This design was run with a modified .lib file in place of the original IHP SG13G2 PDK's. Gate delays, capacitances and power were changed (see the excerpt below), so these are not the results of the original IHP SG13G2. The PDK's .lef, .gds and wire RC files are unchanged.

**src/rtl/alarm_trigger.sv**
```systemverilog
// Alarm trigger: compares the running time against the stored alarm, drives the buzzer,
// and handles snooze, stop and ring timeout. All logic runs on the divided clock.
module alarm_trigger #(
    parameter int unsigned RING_SECONDS = 60,
    parameter int unsigned SNOOZE_MIN   = 5,
    parameter int unsigned MAX_SNOOZE   = 3
) (
    input  logic       clock,
    input  logic       reset,
    input  logic       enable_alarm,
    input  logic       sec_tick,
    input  logic [4:0] time_hour,
    input  logic [5:0] time_min,
    input  logic [5:0] time_sec,
    input  logic [4:0] alarm_hour,
    input  logic [5:0] alarm_min,
    input  logic       snooze,
    input  logic       stop,
    output logic       alarm_ring,
    output logic       buzzer,
    output logic [1:0] snooze_count,
    output logic [1:0] alarm_state
);

    localparam int unsigned TimerWidth = $clog2(RING_SECONDS);

    typedef enum logic [1:0] {
        StIdle   = 2'd0,
        StRing   = 2'd1,
        StSnooze = 2'd2
    } state_e;

    state_e                state;
    logic [TimerWidth-1:0] ring_timer;
    logic                  beep_phase;
    logic [4:0]            tgt_hour;
    logic [5:0]            tgt_min;

    logic       at_second_zero;
    logic       alarm_match;
    logic       snooze_match;
    logic [6:0] snooze_sum;
    logic       snooze_wrap;
    logic [5:0] snooze_min_next;
    logic [4:0] snooze_hour_next;
    logic       snooze_allowed;
    logic       ring_timeout;

    // Match conditions, snooze target arithmetic and ring timeout detection
    always_comb begin
        at_second_zero   = sec_tick && (time_sec == 6'd0);
        alarm_match      = at_second_zero && (time_hour == alarm_hour) && (time_min == alarm_min);
        snooze_match     = at_second_zero && (time_hour == tgt_hour) && (time_min == tgt_min);
        // 7-bit sum so minute overflow is seen before any truncation
        snooze_sum       = {1'b0, time_min} + 7'(SNOOZE_MIN);
        snooze_wrap      = (snooze_sum >= 7'd60);
        snooze_min_next  = snooze_wrap ? 6'(snooze_sum - 7'd60) : snooze_sum[5:0];
        if (!snooze_wrap) begin
            snooze_hour_next = time_hour;
        end else if (time_hour == 5'd23) begin
            snooze_hour_next = 5'd0;
        end else begin
            snooze_hour_next = time_hour + 5'd1;
        end
        snooze_allowed   = (snooze_count < 2'(MAX_SNOOZE));
        ring_timeout     = sec_tick && (ring_timer == TimerWidth'(RING_SECONDS - 1));
    end

    // Alarm state machine with registered ring/buzzer outputs
    always_ff @(posedge clock) begin
        if (reset) begin
            state        <= StIdle;
            alarm_ring   <= 1'b0;
            buzzer       <= 1'b0;
            snooze_count <= 2'd0;
            ring_timer   <= '0;
            beep_phase   <= 1'b0;
            tgt_hour     <= 5'd0;
            tgt_min      <= 6'd0;
        end else if (!enable_alarm) begin
            state        <= StIdle;
            alarm_ring   <= 1'b0;
            buzzer       <= 1'b0;
            snooze_count <= 2'd0;
            ring_timer   <= '0;
            beep_phase   <= 1'b0;
        end else begin
            unique case (state)
                StIdle: begin
                    // Buttons are ignored here; a match always starts the ring
                    if (alarm_match) begin
                        state      <= StRing;
                        alarm_ring <= 1'b1;
                        buzzer     <= 1'b1;
                        ring_timer <= '0;
                        beep_phase <= 1'b1;
                    end
                end
                StRing: begin
                    // Snooze beyond the allowance behaves exactly like stop
                    if (stop || (snooze && !snooze_allowed) || (!snooze && ring_timeout)) begin
                        state        <= StIdle;
                        alarm_ring   <= 1'b0;
                        buzzer       <= 1'b0;
                        beep_phase   <= 1'b0;
                        snooze_count <= 2'd0;
                    end else if (snooze) begin
                        state        <= StSnooze;
                        alarm_ring   <= 1'b0;
                        buzzer       <= 1'b0;
                        beep_phase   <= 1'b0;
                        snooze_count <= snooze_count + 2'd1;
                        tgt_hour     <= snooze_hour_next;
                        tgt_min      <= snooze_min_next;
                    end else if (sec_tick) begin
                        ring_timer <= ring_timer + 1'b1;
                        beep_phase <= ~beep_phase;
                        buzzer     <= ~beep_phase;
                    end
                end
                StSnooze: begin
                    if (stop) begin
                        state        <= StIdle;
                        snooze_count <= 2'd0;
                    end else if (snooze_match) begin
                        state      <= StRing;
                        alarm_ring <= 1'b1;
                        buzzer     <= 1'b1;
                        ring_timer <= '0;
                        beep_phase <= 1'b1;
                    end
                end
                default: begin
                    state      <= StIdle;
                    alarm_ring <= 1'b0;
                    buzzer     <= 1'b0;
                end
            endcase
        end
    end

    assign alarm_state = state;

endmodule
```
**config.mk**
```make
export PLATFORM = ihp-sg13g2
export DESIGN_NAME = alarm_trigger
export DESIGN_NICKNAME = d
export VERILOG_FILES = /design/src/rtl/alarm_trigger.sv
export SDC_FILE = /design/constraint.sdc
export NUM_CORES = 1
export LEC_CHECK = 0
export ABC_AREA = 1
export BUFFER_PORTS_ARGS = -buffer_cell sg13g2_buf_2
export CAP_MARGIN = 30
export CELL_PAD_IN_SITES_DETAIL_PLACEMENT = 1
export CELL_PAD_IN_SITES_GLOBAL_PLACEMENT = 1
export CORE_MARGIN = 22
export CORE_UTILIZATION = 43
export CTS_BUF_LIST = sg13g2_buf_2 sg13g2_buf_4 sg13g2_buf_8
export DETAILED_ROUTE_END_ITERATION = 16
export LIB_FILES = /design/modified/sg13g2_stdcell_typ_1p20V_25C.lib
export PLACE_DENSITY = 0.86
export SYNTH_ARGS = -nofsm -noshare
export SYNTH_HDL_FRONTEND = slang
export SYNTH_SLANG_ARGS = --single-unit
```
**constraint.sdc**
```tcl
create_clock -name clock -period 2.1 [get_ports clock]
set_input_delay 0.42 -clock clock [delete_from_list [all_inputs] [get_ports clock]]
set_output_delay 0.42 -clock clock [all_outputs]
set_load 0.005 [all_outputs]
```
**ihp-sg13g2_excerpts/config.mk**
```make
# Some lines of ihp-sg13g2/config.mk
# The design's config.mk overrides what is set with ?=.
export DONT_USE_CELLS += \
sg13g2_lgcp_1 \
sg13g2_sighold \
sg13g2_slgcp_1 \
sg13g2_dfrbp_2
export IO_PLACER_V ?= Metal2
export IO_PLACER_H ?= Metal3
export MIN_ROUTING_LAYER    ?= Metal2
export MAX_ROUTING_LAYER    ?= Metal5
```
**ihp-sg13g2_excerpts/tech.lef**
```lef
# Some lines of ihp-sg13g2/lef/sg13g2_tech.lef
LAYER Metal1
  TYPE ROUTING ;
  DIRECTION HORIZONTAL ;
  PITCH 0.42 ;
  WIDTH 0.16 ;
END Metal1
LAYER Metal2
  TYPE ROUTING ;
  DIRECTION VERTICAL ;
  PITCH 0.48 ;
  WIDTH 0.20 ;
END Metal2
LAYER Metal3
  TYPE ROUTING ;
  DIRECTION HORIZONTAL ;
  PITCH 0.42 ;
  WIDTH 0.20 ;
END Metal3
LAYER Metal4
  TYPE ROUTING ;
  DIRECTION VERTICAL ;
  PITCH 0.48 ;
  WIDTH 0.20 ;
END Metal4
LAYER Metal5
  TYPE ROUTING ;
  DIRECTION HORIZONTAL ;
  PITCH 0.42 ;
  WIDTH 0.20 ;
END Metal5
# Some lines of ihp-sg13g2/lef/sg13g2_stdcell.lef
SITE CoreSite
  CLASS CORE ;
  SIZE 0.48 BY 3.78 ;
END CoreSite
```
**ihp-sg13g2_excerpts/setRC.tcl**
```tcl
# Some lines of ihp-sg13g2/setRC.tcl
# Resistance in kohm and capacitance in pF, per um of wire. Final timing uses extracted values instead.
set_layer_rc -layer Metal2 -resistance 2.53519E-03 -capacitance 1.69121E-04
set_layer_rc -layer Metal3 -resistance 1.54329E-03 -capacitance 1.82832E-04
set_layer_rc -layer Metal4 -resistance 6.31424E-04 -capacitance 1.66454E-04
set_layer_rc -layer Metal5 -resistance 6.84051E-04 -capacitance 8.57431E-05
set_wire_rc -signal -resistance 2.07259E-03 -capacitance 1.73072E-04
set_wire_rc -clock -resistance 2.48603E-03 -capacitance 1.44812E-04
```
**ihp-sg13g2_excerpts/modified/cells.lib**
```liberty
/* modified .lib (not the original values) */
/* Excerpt of the modified library that the flow read. It holds, for a selection of cell families,
   the type with the most instances after synthesis (run 1). It also covers part of the worst setup
   path after synthesis (run 1). Delay tables are given for some arcs of that path, cut to the rows
   and columns near its slews and loads. Of an arc's conditions, only those that set its delay on
   the path are kept. Further tables are examples, with their first few index points only. Other
   cells, attributes and tables are omitted. */
/* /design/modified/sg13g2_stdcell_typ_1p20V_25C.lib (modified) */
library (sg13g2_stdcell_typ_1p20V_25C) {
  delay_model : table_lookup;
  capacitive_load_unit (1,pf);
  leakage_power_unit : "1pW";
  time_unit : "1ns";
  voltage_unit : "1V";
  nom_voltage : 1.2;
  power_lut_template (POWER_7x7ds1) {
    variable_1 : input_transition_time;
    variable_2 : total_output_net_capacitance;
  }
  lu_table_template (TIMING_DELAY_7x7ds1) {
    variable_1 : input_net_transition;
    variable_2 : total_output_net_capacitance;
  }
  power_lut_template (passive_POWER_7x1ds1) {
    variable_1 : input_transition_time;
  }
  cell (sg13g2_a21oi_1) {
    area : 9.072;
    cell_leakage_power : 117.911;
    pin (Y) {
      direction : "output";
      function : "!((A1*A2)+B1)";
      max_capacitance : 0.3;
      timing () {
        related_pin : "A1";
        timing_sense : negative_unate;
        timing_type : combinational;
        cell_rise (TIMING_DELAY_7x7ds1) {
          index_1 ("0.0186, 0.0966");
          index_2 ("0.001, 0.0234, 0.039");
          values ( \
            "0.0314298, 0.119731, 0.180053", \
            "0.048674, 0.141479, 0.202085" \
          );
        }
      }
      internal_power () {
        related_pin : "B1";
        rise_power (POWER_7x7ds1) {
          index_1 ("0.0186, 0.0966, 0.174");
          index_2 ("0.001, 0.0234");
          values ( \
            "0.00308669, 0.00370255", \
            "0.00300488, 0.00336001", \
            "0.00321684, 0.00325465" \
          );
        }
      }
    }
    pin (A1) {
      direction : "input";
      capacitance : 0.00340573;
    }
    pin (A2) {
      direction : "input";
      capacitance : 0.00344592;
    }
    pin (B1) {
      direction : "input";
      capacitance : 0.00325247;
    }
  }
  cell (sg13g2_and2_1) {
    area : 9.072;
    cell_leakage_power : 137.61;
    pin (X) {
      direction : "output";
      function : "(A*B)";
      max_capacitance : 0.3;
      timing () {
        related_pin : "A";
        timing_sense : positive_unate;
        timing_type : combinational;
        cell_rise (TIMING_DELAY_7x7ds1) {
          index_1 ("0.0186, 0.0966, 0.174");
          index_2 ("0.001, 0.0234");
          values ( \
            "0.0424304, 0.0864525", \
            "0.0630318, 0.107677", \
            "0.076551, 0.121725" \
          );
        }
      }
    }
    pin (A) {
      direction : "input";
      capacitance : 0.00211032;
    }
    pin (B) {
      direction : "input";
      capacitance : 0.00210498;
    }
  }
  cell (sg13g2_buf_8) {
    area : 23.5872;
    cell_leakage_power : 561.079;
    pin (X) {
      direction : "output";
      function : "A";
      max_capacitance : 2.4;
      timing () {
        related_pin : "A";
        timing_sense : positive_unate;
        timing_type : combinational;
        cell_rise (TIMING_DELAY_7x7ds1) {
          index_1 ("0.0186, 0.0966");
          index_2 ("0.001, 0.1872, 0.312");
          values ( \
            "0.0435789, 0.100395, 0.134611", \
            "0.0730692, 0.130802, 0.164902" \
          );
        }
      }
    }
    pin (A) {
      direction : "input";
      capacitance : 0.00805183;
    }
  }
  cell (sg13g2_dfrbpq_1) {
    area : 48.9888;
    cell_leakage_power : 433.939;
    pin (Q) {
      direction : "output";
      function : "IQ";
      max_capacitance : 0.3;
      timing () {
        related_pin : "CLK";
        timing_sense : non_unate;
        timing_type : rising_edge;
        cell_rise (TIMING_DELAY_7x7ds1) {
          index_1 ("0.0186, 0.0966");
          index_2 ("0.001, 0.0234, 0.039");
          values ( \
            "0.123486, 0.175029, 0.209249", \
            "0.153168, 0.205165, 0.239476" \
          );
        }
      }
    }
    pin (CLK) {
      direction : "input";
      capacitance : 0.00296356;
      internal_power () {
        rise_power (passive_POWER_7x1ds1) {
          index_1 ("0.0186, 0.0966");
          values ( \
            "0.00872697, 0.0084218" \
          );
        }
      }
    }
    pin (D) {
      direction : "input";
      capacitance : 0.00151899;
    }
    pin (RESET_B) {
      direction : "input";
      capacitance : 0.00544273;
    }
    ff (IQ,IQN) {
      clear : "RESET_B'";
      clocked_on : "CLK";
      next_state : "D";
    }
  }
  cell (sg13g2_inv_1) {
    area : 5.4432;
    cell_leakage_power : 49.7725;
    pin (Y) {
      direction : "output";
      function : "!(A)";
      max_capacitance : 0.3;
      timing () {
        related_pin : "A";
        timing_sense : negative_unate;
        timing_type : combinational;
        cell_rise (TIMING_DELAY_7x7ds1) {
          index_1 ("0.0186, 0.0966");
          index_2 ("0.001, 0.0234");
          values ( \
            "0.024472, 0.101027", \
            "0.0474017, 0.151581" \
          );
        }
      }
    }
    pin (A) {
      direction : "input";
      capacitance : 0.00301082;
    }
  }
  cell (sg13g2_nand2_1) {
    area : 7.2576;
    cell_leakage_power : 87.7452;
    pin (Y) {
      direction : "output";
      function : "!(A*B)";
      max_capacitance : 0.3;
    }
    pin (A) {
      direction : "input";
      capacitance : 0.00279935;
    }
    pin (B) {
      direction : "input";
      capacitance : 0.00288878;
    }
  }
  cell (sg13g2_nand3_1) {
    area : 9.072;
    pin (Y) {
      direction : "output";
      function : "!(A*B*C)";
      max_capacitance : 0.3;
      timing () {
        related_pin : "B";
        timing_sense : negative_unate;
        timing_type : combinational;
        cell_fall (TIMING_DELAY_7x7ds1) {
          index_1 ("0.0186, 0.0966");
          index_2 ("0.001, 0.0234, 0.039");
          values ( \
            "0.043185, 0.152801, 0.228132", \
            "0.0642337, 0.180683, 0.256393" \
          );
        }
      }
    }
    pin (A) {
      direction : "input";
      capacitance : 0.00279338;
    }
    pin (B) {
      direction : "input";
      capacitance : 0.00291921;
    }
    pin (C) {
      direction : "input";
      capacitance : 0.00288979;
    }
  }
  cell (sg13g2_nor2_1) {
    area : 7.2576;
    cell_leakage_power : 77.9481;
    pin (Y) {
      direction : "output";
      function : "!(A+B)";
      max_capacitance : 0.3;
    }
    pin (A) {
      direction : "input";
      capacitance : 0.003588;
    }
    pin (B) {
      direction : "input";
      capacitance : 0.00344449;
    }
  }
  cell (sg13g2_nor2_2) {
    area : 10.8864;
    pin (Y) {
      direction : "output";
      function : "!(A+B)";
      max_capacitance : 0.3;
      timing () {
        related_pin : "A";
        timing_sense : negative_unate;
        timing_type : combinational;
        cell_rise (TIMING_DELAY_7x7ds1) {
          index_1 ("0.0186, 0.0966");
          index_2 ("0.001, 0.0234");
          values ( \
            "0.0299399, 0.0807143", \
            "0.0476734, 0.104042" \
          );
        }
      }
    }
    pin (A) {
      direction : "input";
      capacitance : 0.00684792;
    }
    pin (B) {
      direction : "input";
      capacitance : 0.0066131;
    }
  }
  cell (sg13g2_o21ai_1) {
    area : 9.072;
    cell_leakage_power : 146.902;
    pin (Y) {
      direction : "output";
      function : "!((A1+A2)*B1)";
      max_capacitance : 0.3;
      timing () {
        related_pin : "A1";
        timing_sense : negative_unate;
        timing_type : combinational;
        cell_rise (TIMING_DELAY_7x7ds1) {
          index_1 ("0.0186, 0.0966, 0.174");
          index_2 ("0.001, 0.0234");
          values ( \
            "0.051468, 0.172193", \
            "0.0734182, 0.197145", \
            "0.0876907, 0.218499" \
          );
        }
      }
    }
    pin (A1) {
      direction : "input";
      capacitance : 0.00310183;
    }
    pin (A2) {
      direction : "input";
      capacitance : 0.00307335;
    }
    pin (B1) {
      direction : "input";
      capacitance : 0.00295286;
    }
  }
  cell (sg13g2_tiehi) {
    area : 7.2576;
    cell_leakage_power : 45.8722;
    pin (L_HI) {
      direction : "output";
      function : "1";
    }
  }
  cell (sg13g2_xnor2_1) {
    area : 14.5152;
    cell_leakage_power : 305.784;
    pin (Y) {
      direction : "output";
      function : "!(A^B)";
      max_capacitance : 0.3;
      timing () {
        related_pin : "B";
        timing_sense : positive_unate;
        timing_type : combinational;
        when : "A";
        cell_rise (TIMING_DELAY_7x7ds1) {
          index_1 ("0.0186, 0.0966");
          index_2 ("0.001, 0.0234");
          values ( \
            "0.0524154, 0.10387", \
            "0.0772549, 0.12987" \
          );
        }
      }
      internal_power () {
        related_pin : "B";
        rise_power (POWER_7x7ds1) {
          index_1 ("0.0186, 0.0966");
          index_2 ("0.001, 0.0234, 0.039");
          values ( \
            "0.0115343, 0.0114863, 0.0112246", \
            "0.0110453, 0.0112739, 0.0112184" \
          );
        }
      }
    }
    pin (A) {
      direction : "input";
      capacitance : 0.00652128;
    }
    pin (B) {
      direction : "input";
      capacitance : 0.00590244;
    }
  }
}
```
(results with the modified .lib)
Use of the excerpt's cells after synthesis (run 1)
{"lib_cell": "a21oi_1", "count": 29, "area_um2": 263.1}
{"lib_cell": "nand2_1", "count": 29, "area_um2": 210.5}
{"lib_cell": "nor2_1", "count": 29, "area_um2": 210.5}
{"lib_cell": "inv_1", "count": 29, "area_um2": 157.9}
{"lib_cell": "dfrbpq_1", "count": 24, "area_um2": 1175.7}
{"lib_cell": "o21ai_1", "count": 19, "area_um2": 172.4}
{"lib_cell": "xnor2_1", "count": 16, "area_um2": 232.2}
{"lib_cell": "nand3_1", "count": 14, "area_um2": 127.0}
{"lib_cell": "buf_8", "count": 4, "area_um2": 94.3}
{"lib_cell": "nor2_2", "count": 4, "area_um2": 43.5}
{"lib_cell": "and2_1", "count": 4, "area_um2": 36.3}
{"lib_cell": "tiehi", "count": 1, "area_um2": 7.3}
{"lib_cell": "types not in the excerpt (14)", "count": 37, "area_um2": 451.8}
{"lib_cell": "all cells", "count": 239, "area_um2": 3182.5}

Slew, load and delay along the worst setup path after synthesis (run 1)
Ideal clock, no wire load.
{"block": "synth_launch", "kind": "input to register", "port_arrival_ns": 0.4200}
{"lib_cell": "buf_8", "arc": "A->X", "edges": "rise->rise", "in_slew_ns": 0.0000, "output_load_pF": 0.0288, "arc_delay_ns": 0.0450, "out_arrival_ns": 0.4650}
{"lib_cell": "xnor2_1", "arc": "B->Y", "edges": "rise->rise", "in_slew_ns": 0.0210, "output_load_pF": 0.0028, "arc_delay_ns": 0.0574, "out_arrival_ns": 0.5224}
{"lib_cell": "nand3_1", "arc": "A->Y", "edges": "rise->fall", "in_slew_ns": 0.0428, "output_load_pF": 0.0069, "arc_delay_ns": 0.0718, "out_arrival_ns": 0.5942}
{"lib_cell": "nor2_2", "arc": "A->Y", "edges": "fall->rise", "in_slew_ns": 0.0681, "output_load_pF": 0.0060, "arc_delay_ns": 0.0534, "out_arrival_ns": 0.6476}
{"lib_cell": "nand3_1", "arc": "B->Y", "edges": "rise->fall", "in_slew_ns": 0.0360, "output_load_pF": 0.0066, "arc_delay_ns": 0.0758, "out_arrival_ns": 0.7234}
{"lib_cell": "a21oi_2", "arc": "A1->Y", "edges": "fall->rise", "in_slew_ns": 0.0681, "output_load_pF": 0.0218, "arc_delay_ns": 0.0819, "out_arrival_ns": 0.8053}
{"lib_cell": "and2_1", "arc": "A->X", "edges": "rise->rise", "in_slew_ns": 0.0793, "output_load_pF": 0.0082, "arc_delay_ns": 0.0727, "out_arrival_ns": 0.8781}
{"lib_cell": "buf_8", "arc": "A->X", "edges": "rise->rise", "in_slew_ns": 0.0307, "output_load_pF": 0.0351, "arc_delay_ns": 0.0586, "out_arrival_ns": 0.9366}
{"lib_cell": "nand2_2", "arc": "A->Y", "edges": "rise->fall", "in_slew_ns": 0.0244, "output_load_pF": 0.0034, "arc_delay_ns": 0.0282, "out_arrival_ns": 0.9648}
{"lib_cell": "a21oi_1", "arc": "A1->Y", "edges": "fall->rise", "in_slew_ns": 0.0248, "output_load_pF": 0.0015, "arc_delay_ns": 0.0348, "out_arrival_ns": 0.9996}
{"block": "synth_path_end", "arrival_time_ns": 0.9996, "required_time_ns": 2.0035, "slack_ns": 1.0039}

(results with the modified .lib)
==> impl_metrics.toml, run 1 <==
[layout]
diodes = 0
instances_no_fill = 306
nets = 342
syn_to_final_growth_pct = 16.6
drive_gt1_share_pct = 19.9

[floorplan]
die_x_microns = 130
die-area_sq_um = 16900
rows = 22
ioPinCount = 40
die_h_microns = 130
n_tap_cell = 0
initial_core_util_pct = 44.5
core_sq_um = 7150

[sta]
max_freq_mhz = 838
rsz0062_at_grt = "no"
finalCriticalPeriod_ns = 1.19
finalMaxSlewViolations = 0
finalHoldViolCount = 0
drv_fanout = 0
setup_viol = 0
whs_ns = 0.221
fin_crit_sh_pct = 56.8
setup_ws_ns = 0.907
fin_skew_ns = 0.00230
relSlewSlack_pct = 92.4
max_slew.worst_pin.slew_ns = 0.191
totalNegativeSetupSlack_ns = 0

[grt]
grt-ovfl-total = 0
grt_max_degree = 9
grt_pass1_wl_microns = 11100
grtUsagemetal4_pct = 0
metal3_usage_pct = 8.71
track_usage_pct = 5.68
use_metal2_pct = 14.8
grt_antenna_before_repair = 0
grt_pass1_vias = 1753
busiest_layer = "Metal2"

[outcome]
status = "finished clean"

[drt]
dr.pass1.iters = 4
vias = 1608
wl_per_cell_microns = 22.5
wirelength_metal2_microns = 3890
ant_nets = 0
dr_wl_metal4_microns = 49
drt_iter0_markers = 58
avgViaCountPerCell = 5.25
drc_errors = 0
wl_microns = 6880
wl_metal3_microns = 2940

[logic_synthesis]
synth_top_area_cell = "dfrbpq_1"
synthCells = 239
ys_seq_elements = 24
synth_commonest_cells = "a21oi_1 (29), inv_1 (29), nand2_1 (29), nor2_1 (29), dfrbpq_1 (24)"
synth_top_area_share_pct = 36.9
netlist_area_sq_um = 3180
ys_seq_area_share_pct = 36.9
syn_area_per_cell_sq_um = 13.3
synthTopCellsByArea = "dfrbpq_1 (37%), a21oi_1 (8.3%), xnor2_1 (7.3%)"
synth_flop_cell = "dfrbpq_1"
synthDistinctLibCells = 26
yosysWarnings = 1

[clocking]
path_clk_slew_ns = 0.04
cts_tree = "done"
htreeDepth = 2
postCtsSetupBuffers = 0
cts_made_buffers = 5
clk_path_buf_depth = 2
cts_resized = 0
cts_sinks = 24
cts_hold_buffers = 0
cts-root-buf = "buf_4"
clock_latency_ns = 0.14

[hold_path]
hold_class = "reg -> reg"

[worst_setup_path]
cp.arrival_ns = 1.24
critPathLaunchType = "primary input"
crit_fanout = 8
worstSetupPathType = "in -> reg"
crit_path_end_kind = "register"
worstPathRequired_ns = 2.15

[placement]
port_buffers = 39
hpwlAfterDp_microns = 5840
preCtsSetupSlack_ns = 0.734
place_congestion = 0.516
dp.cells = 301

[power_and_ir_drop]
vdd_drop_max_uv = 1390
p_leak_nw = 161
power.density_nw_per_um2 = 206
total_power_mw = 0.765

[flow_run]
drv_cap = 0
flip-flops by register name (all words and copies together) (netlist names):
name / count
beep_phase: 1
alarm_state: 2
ring_timer: 6
snooze_count: 2
buzzer: 1
tgt_hour: 5
alarm_ring: 1
tgt_min: 6
cell usage in the layout (no fill, tap or decap):
cell type  count
buf_2         39
inv_1         29
nor2_1        29
nand2_1       29
a21oi_1       29
dfrbpq_1      24
tiehi         24
o21ai_1       19
xnor2_1       16
nand3_1       14
xor2_1         9
nand2_2        6
buf_4          5
nor2_2         4
nor3_1         4
a21oi_2        4
and2_1         4
buf_1          4
nand2b_1       3
and3_1         2
nand3b_1       2
a21o_1         1
nor2b_2        1
nor4_1         1
inv_4          1
nor3_2         1
nand4_1        1
nor2b_1        1
kinds of logic (layout without fill, tap and decap cells):
logic type / count (synthesis) / after routing / synth area share (%)
other: 1 / 24 / 0.228
xor gates and xnor gates: 25 / 25 / 11.4
AOI/OAI and AO/OA: 53 / 53 / 15.9
and+or+nand+nor: 102 / 102 / 27.3
buffers and inverters: 34 / 78 / 8.27
DFF: 24 / 24 / 36.9
routing by layer:
metal | vias up | share of wire [%]
Metal5 | - | 0
Metal3 | 7 | 43
Metal1 | 901 | -
Metal2 | 700 | 57
Metal4 | 0 | 0.71
path summary, 6_finish.rpt:
path / slack [ns] / start / to / cells after the start
hold reg to reg: 0.22 / ring_timer[4] / ring_timer[4] / 2
setup / recovery: 0.91 / sec_tick / tgt_hour[0] / 10
hold / removal: 0.22 / ring_timer[4] / ring_timer[4] / 2
setup reg to reg: 1.02 / alarm_state[0] / tgt_hour[0] / 7
power breakdown:
| part | total [mW] | switching, mW | internal [mW] |
|---|---|---|---|
| combinational | 0.0952 | 0.0523 | 0.0429 |
| clock | 0.182 | 0.0989 | 0.0828 |
| sequential | 0.488 | 0.000000256 | 0.488 |
per-stage QoR:
stage	utilization [%]	area, sq um
floorplan	-	3350
global placement	50.9	3640
detailed placement	50.9	3640
CTS	51.9	3710
global route	51.9	3710
finish	51.9	3710
critical path: stages:
cell and delay, ns:
buf_2 0.05, inv_1 0.08, nor4_1 0.05, a21oi_2 0.07
and2_1 0.07, nand3_1 0.16, inv_4 0.09, buf_1 0.13
o21ai_1 0.06, a21oi_1 0.05
area by class of cell:
type,instances,area [sq um]
sequential,24,1180
multi-input combinational,180,1740
timing repair buffer,43,383
fill,553,3430
clock buffer,5,72.6
tie,24,174
inverter,30,169
No activity file was read; power rests on OpenSTA's default activity.
==> run 2, diff against run 1 <==
- ABC_AREA: 1 -> 0
- PLACE_DENSITY: 0.86 -> 0.85
- clock period: 2.1 -> 1.1 ns (I/O delays scaled with it)
(results with the modified .lib)
==> run 2 against run 1 <==
  * Clock power grew 93%
  * Sequential power up 91%
  * Die area grew 2.3%
  * Sequential share of layout area shrank 1.6 points
  * Wire length is 4.6% higher
  * Clock skew grew 0.0021 ns
  * Largest cell class unchanged
  * Largest power group unchanged
==> impl_metrics.toml, run 2 <==
[outcome]
status = "finished clean"

[worst_setup_path]
worstPathRequired_ns = 1.15
critPathLaunchType = "primary input"
crit_path_end_kind = "register"
path_cells = "buf_2 > or4_1 > nor4_2 > nand4_1 > a22oi_1 > buf_2 > and4_1 > nor3_1"
crit_top_cell = "buf_2"
cp.arrival_ns = 1.04
critPathMaxStageDelay_ns = 0.17
crit_slowest_cell = "or4_1"
worstSetupPathType = "in -> reg"
crit_fanout = 4

[clocking]
cts-root-buf = "buf_4"
clock_latency_ns = 0.15
htreeDepth = 2
postCtsSetupBuffers = 0
cts_made_buffers = 5
path_clk_slew_ns = 0.04
cts_hold_buffers = 0
cts_sinks = 24
cts_tree = "done"
cts_resized = 0
clk_path_buf_depth = 2

[sta]
whs_ns = 0.215
totalNegativeSetupSlack_ns = 0
setup_viol = 0
fin_crit_sh_pct = 89.6
finalCriticalPeriod_ns = 0.985
max_freq_mhz = 1020
fin_skew_ns = 0.00440
drv_fanout = 0
finalHoldViolCount = 0
relSlewSlack_pct = 92.8
rsz0062_at_grt = "no"
max_slew.worst_pin.slew_ns = 0.180
finalMaxSlewViolations = 0

[layout]
nFillCells = 558
diodes = 0
biggestRegsByFlops = "ring_timer x6, tgt_min x6, tgt_hour x5"
drive_gt1_share_pct = 16.1
syn_to_final_growth_pct = 18.6
final_cell_mix = "buf_2 (42), a21oi_1 (26), dfrbpq_1 (24), tiehi (24), buf_1 (24)"
final_common_cell = "buf_2"
seqCellArea_sq_um = 1180
multi_input_area_sq_um = 1870
nets = 346

[placement]
hpwlAfterDp_microns = 5980
port_buffers = 39
place_congestion = 0.534

[drt]
ant_nets = 0
drc_errors = 0
wl_microns = 7190
wirelength_metal2_microns = 3800
drt_iter0_markers = 95
avgViaCountPerCell = 5.61
dr_wl_metal4_microns = 167
wl_metal3_microns = 3230
wl_per_cell_microns = 23.2
dr.pass1.iters = 4
vias = 1738

[hold_path]
hold_class = "in -> reg"

[floorplan]
die-area_sq_um = 17300
die_x_microns = 131
n_tap_cell = 0
rows = 22
die_h_microns = 131
core_sq_um = 7260
initial_core_util_pct = 45.3
ioPinCount = 40

[grt]
grt_pass1_vias = 1850
grt_pass1_wl_microns = 11400
track_usage_pct = 5.81
grt-ovfl-total = 0
grt_max_degree = 9
grt_antenna_before_repair = 0

[logic_synthesis]
synth_top_area_share_pct = 35.7
netlist_area_sq_um = 3290
yosysWarnings = 1
syn_area_per_cell_sq_um = 14.4
synth_commonest_cells = "a21oi_1 (26), dfrbpq_1 (24), xor2_1 (22)"
synthCells = 229
ys_seq_elements = 24
synth_flop_cell = "dfrbpq_1"
synthTopCellsByArea = "dfrbpq_1 (36%), xor2_1 (9.7%), a21oi_1 (7.2%)"
synth_top_area_cell = "dfrbpq_1"
synthDistinctLibCells = 31
synth_most_common_cell = "a21oi_1"
ys_seq_area_share_pct = 35.7

[power_and_ir_drop]
power.density_nw_per_um2 = 379
vdd_drop_max_uv = 2740
total_power_mw = 1.48
p_leak_nw = 157

[flow_run]
drv_cap = 0
run 2: worst paths after layout:
kind               start    endpoint  slack, ns  cells after the start
min                reset  tgt_min[3]       0.21                      2
min reg2reg       buzzer      buzzer       0.23                      2
max reg2reg  tgt_hour[3]      buzzer       0.15                      8
max          time_sec[4]      buzzer       0.11                      8
run 2: per-stage QoR:
step,cells,util [%],cell area [sq um],worst slack (ns)
2_1_floorplan,252,-,3460,0.130
3_3_place_gp,305,52.7,3830,-0.0352
3_5_place_dp,305,52.7,3830,-0.0463
4_1_cts,310,53.7,3900,0.107
5_1_grt,310,53.7,3900,0.0501
6_report,310,53.7,3900,0.115
run 2: logic make-up after synthesis:
family	count (synthesis)	share of synthesized area (%)
and+or+nand+nor	100	28.8
AOI/OAI and AO/OA	51	14.9
xor gates and xnor gates	27	11.9
DFF	24	35.7
buffers and inverters	24	7.39
muxes	2	1.10
other	1	0.221
run 2: final cells by class:
| class | count | share of cell area [%] |
|---|---|---|
| Clock buffer | 5 | 1.86 |
| Inverter | 11 | 1.53 |
| Multi-Input combinational cell | 180 | 47.8 |
| Sequential cell | 24 | 30.1 |
| Tie cell | 24 | 4.46 |
| Timing Repair Buffer | 66 | 14.2 |
run 2: worst max-delay path, delay by kind of cell:
family	cells	cell delay (ns)
AOI/OAI and AO/OA	1	0.12
buffers and inverters	2	0.13
and+or+nand+nor	5	0.57
run 2: report_power, final:
group	internal (mW)	switching, mW
combinational	0.0898	0.108
sequential	0.932	0.000000302
clock	0.158	0.194
total	1.18	0.301
run 2: layer usage:
layer	GRT usage, %	share of wire, %	up-vias
Metal5	0	0	-
Metal4	0.376	2.3	0
Metal3	9.57	45	24
Metal2	13.9	53	767
Metal1	-	-	947
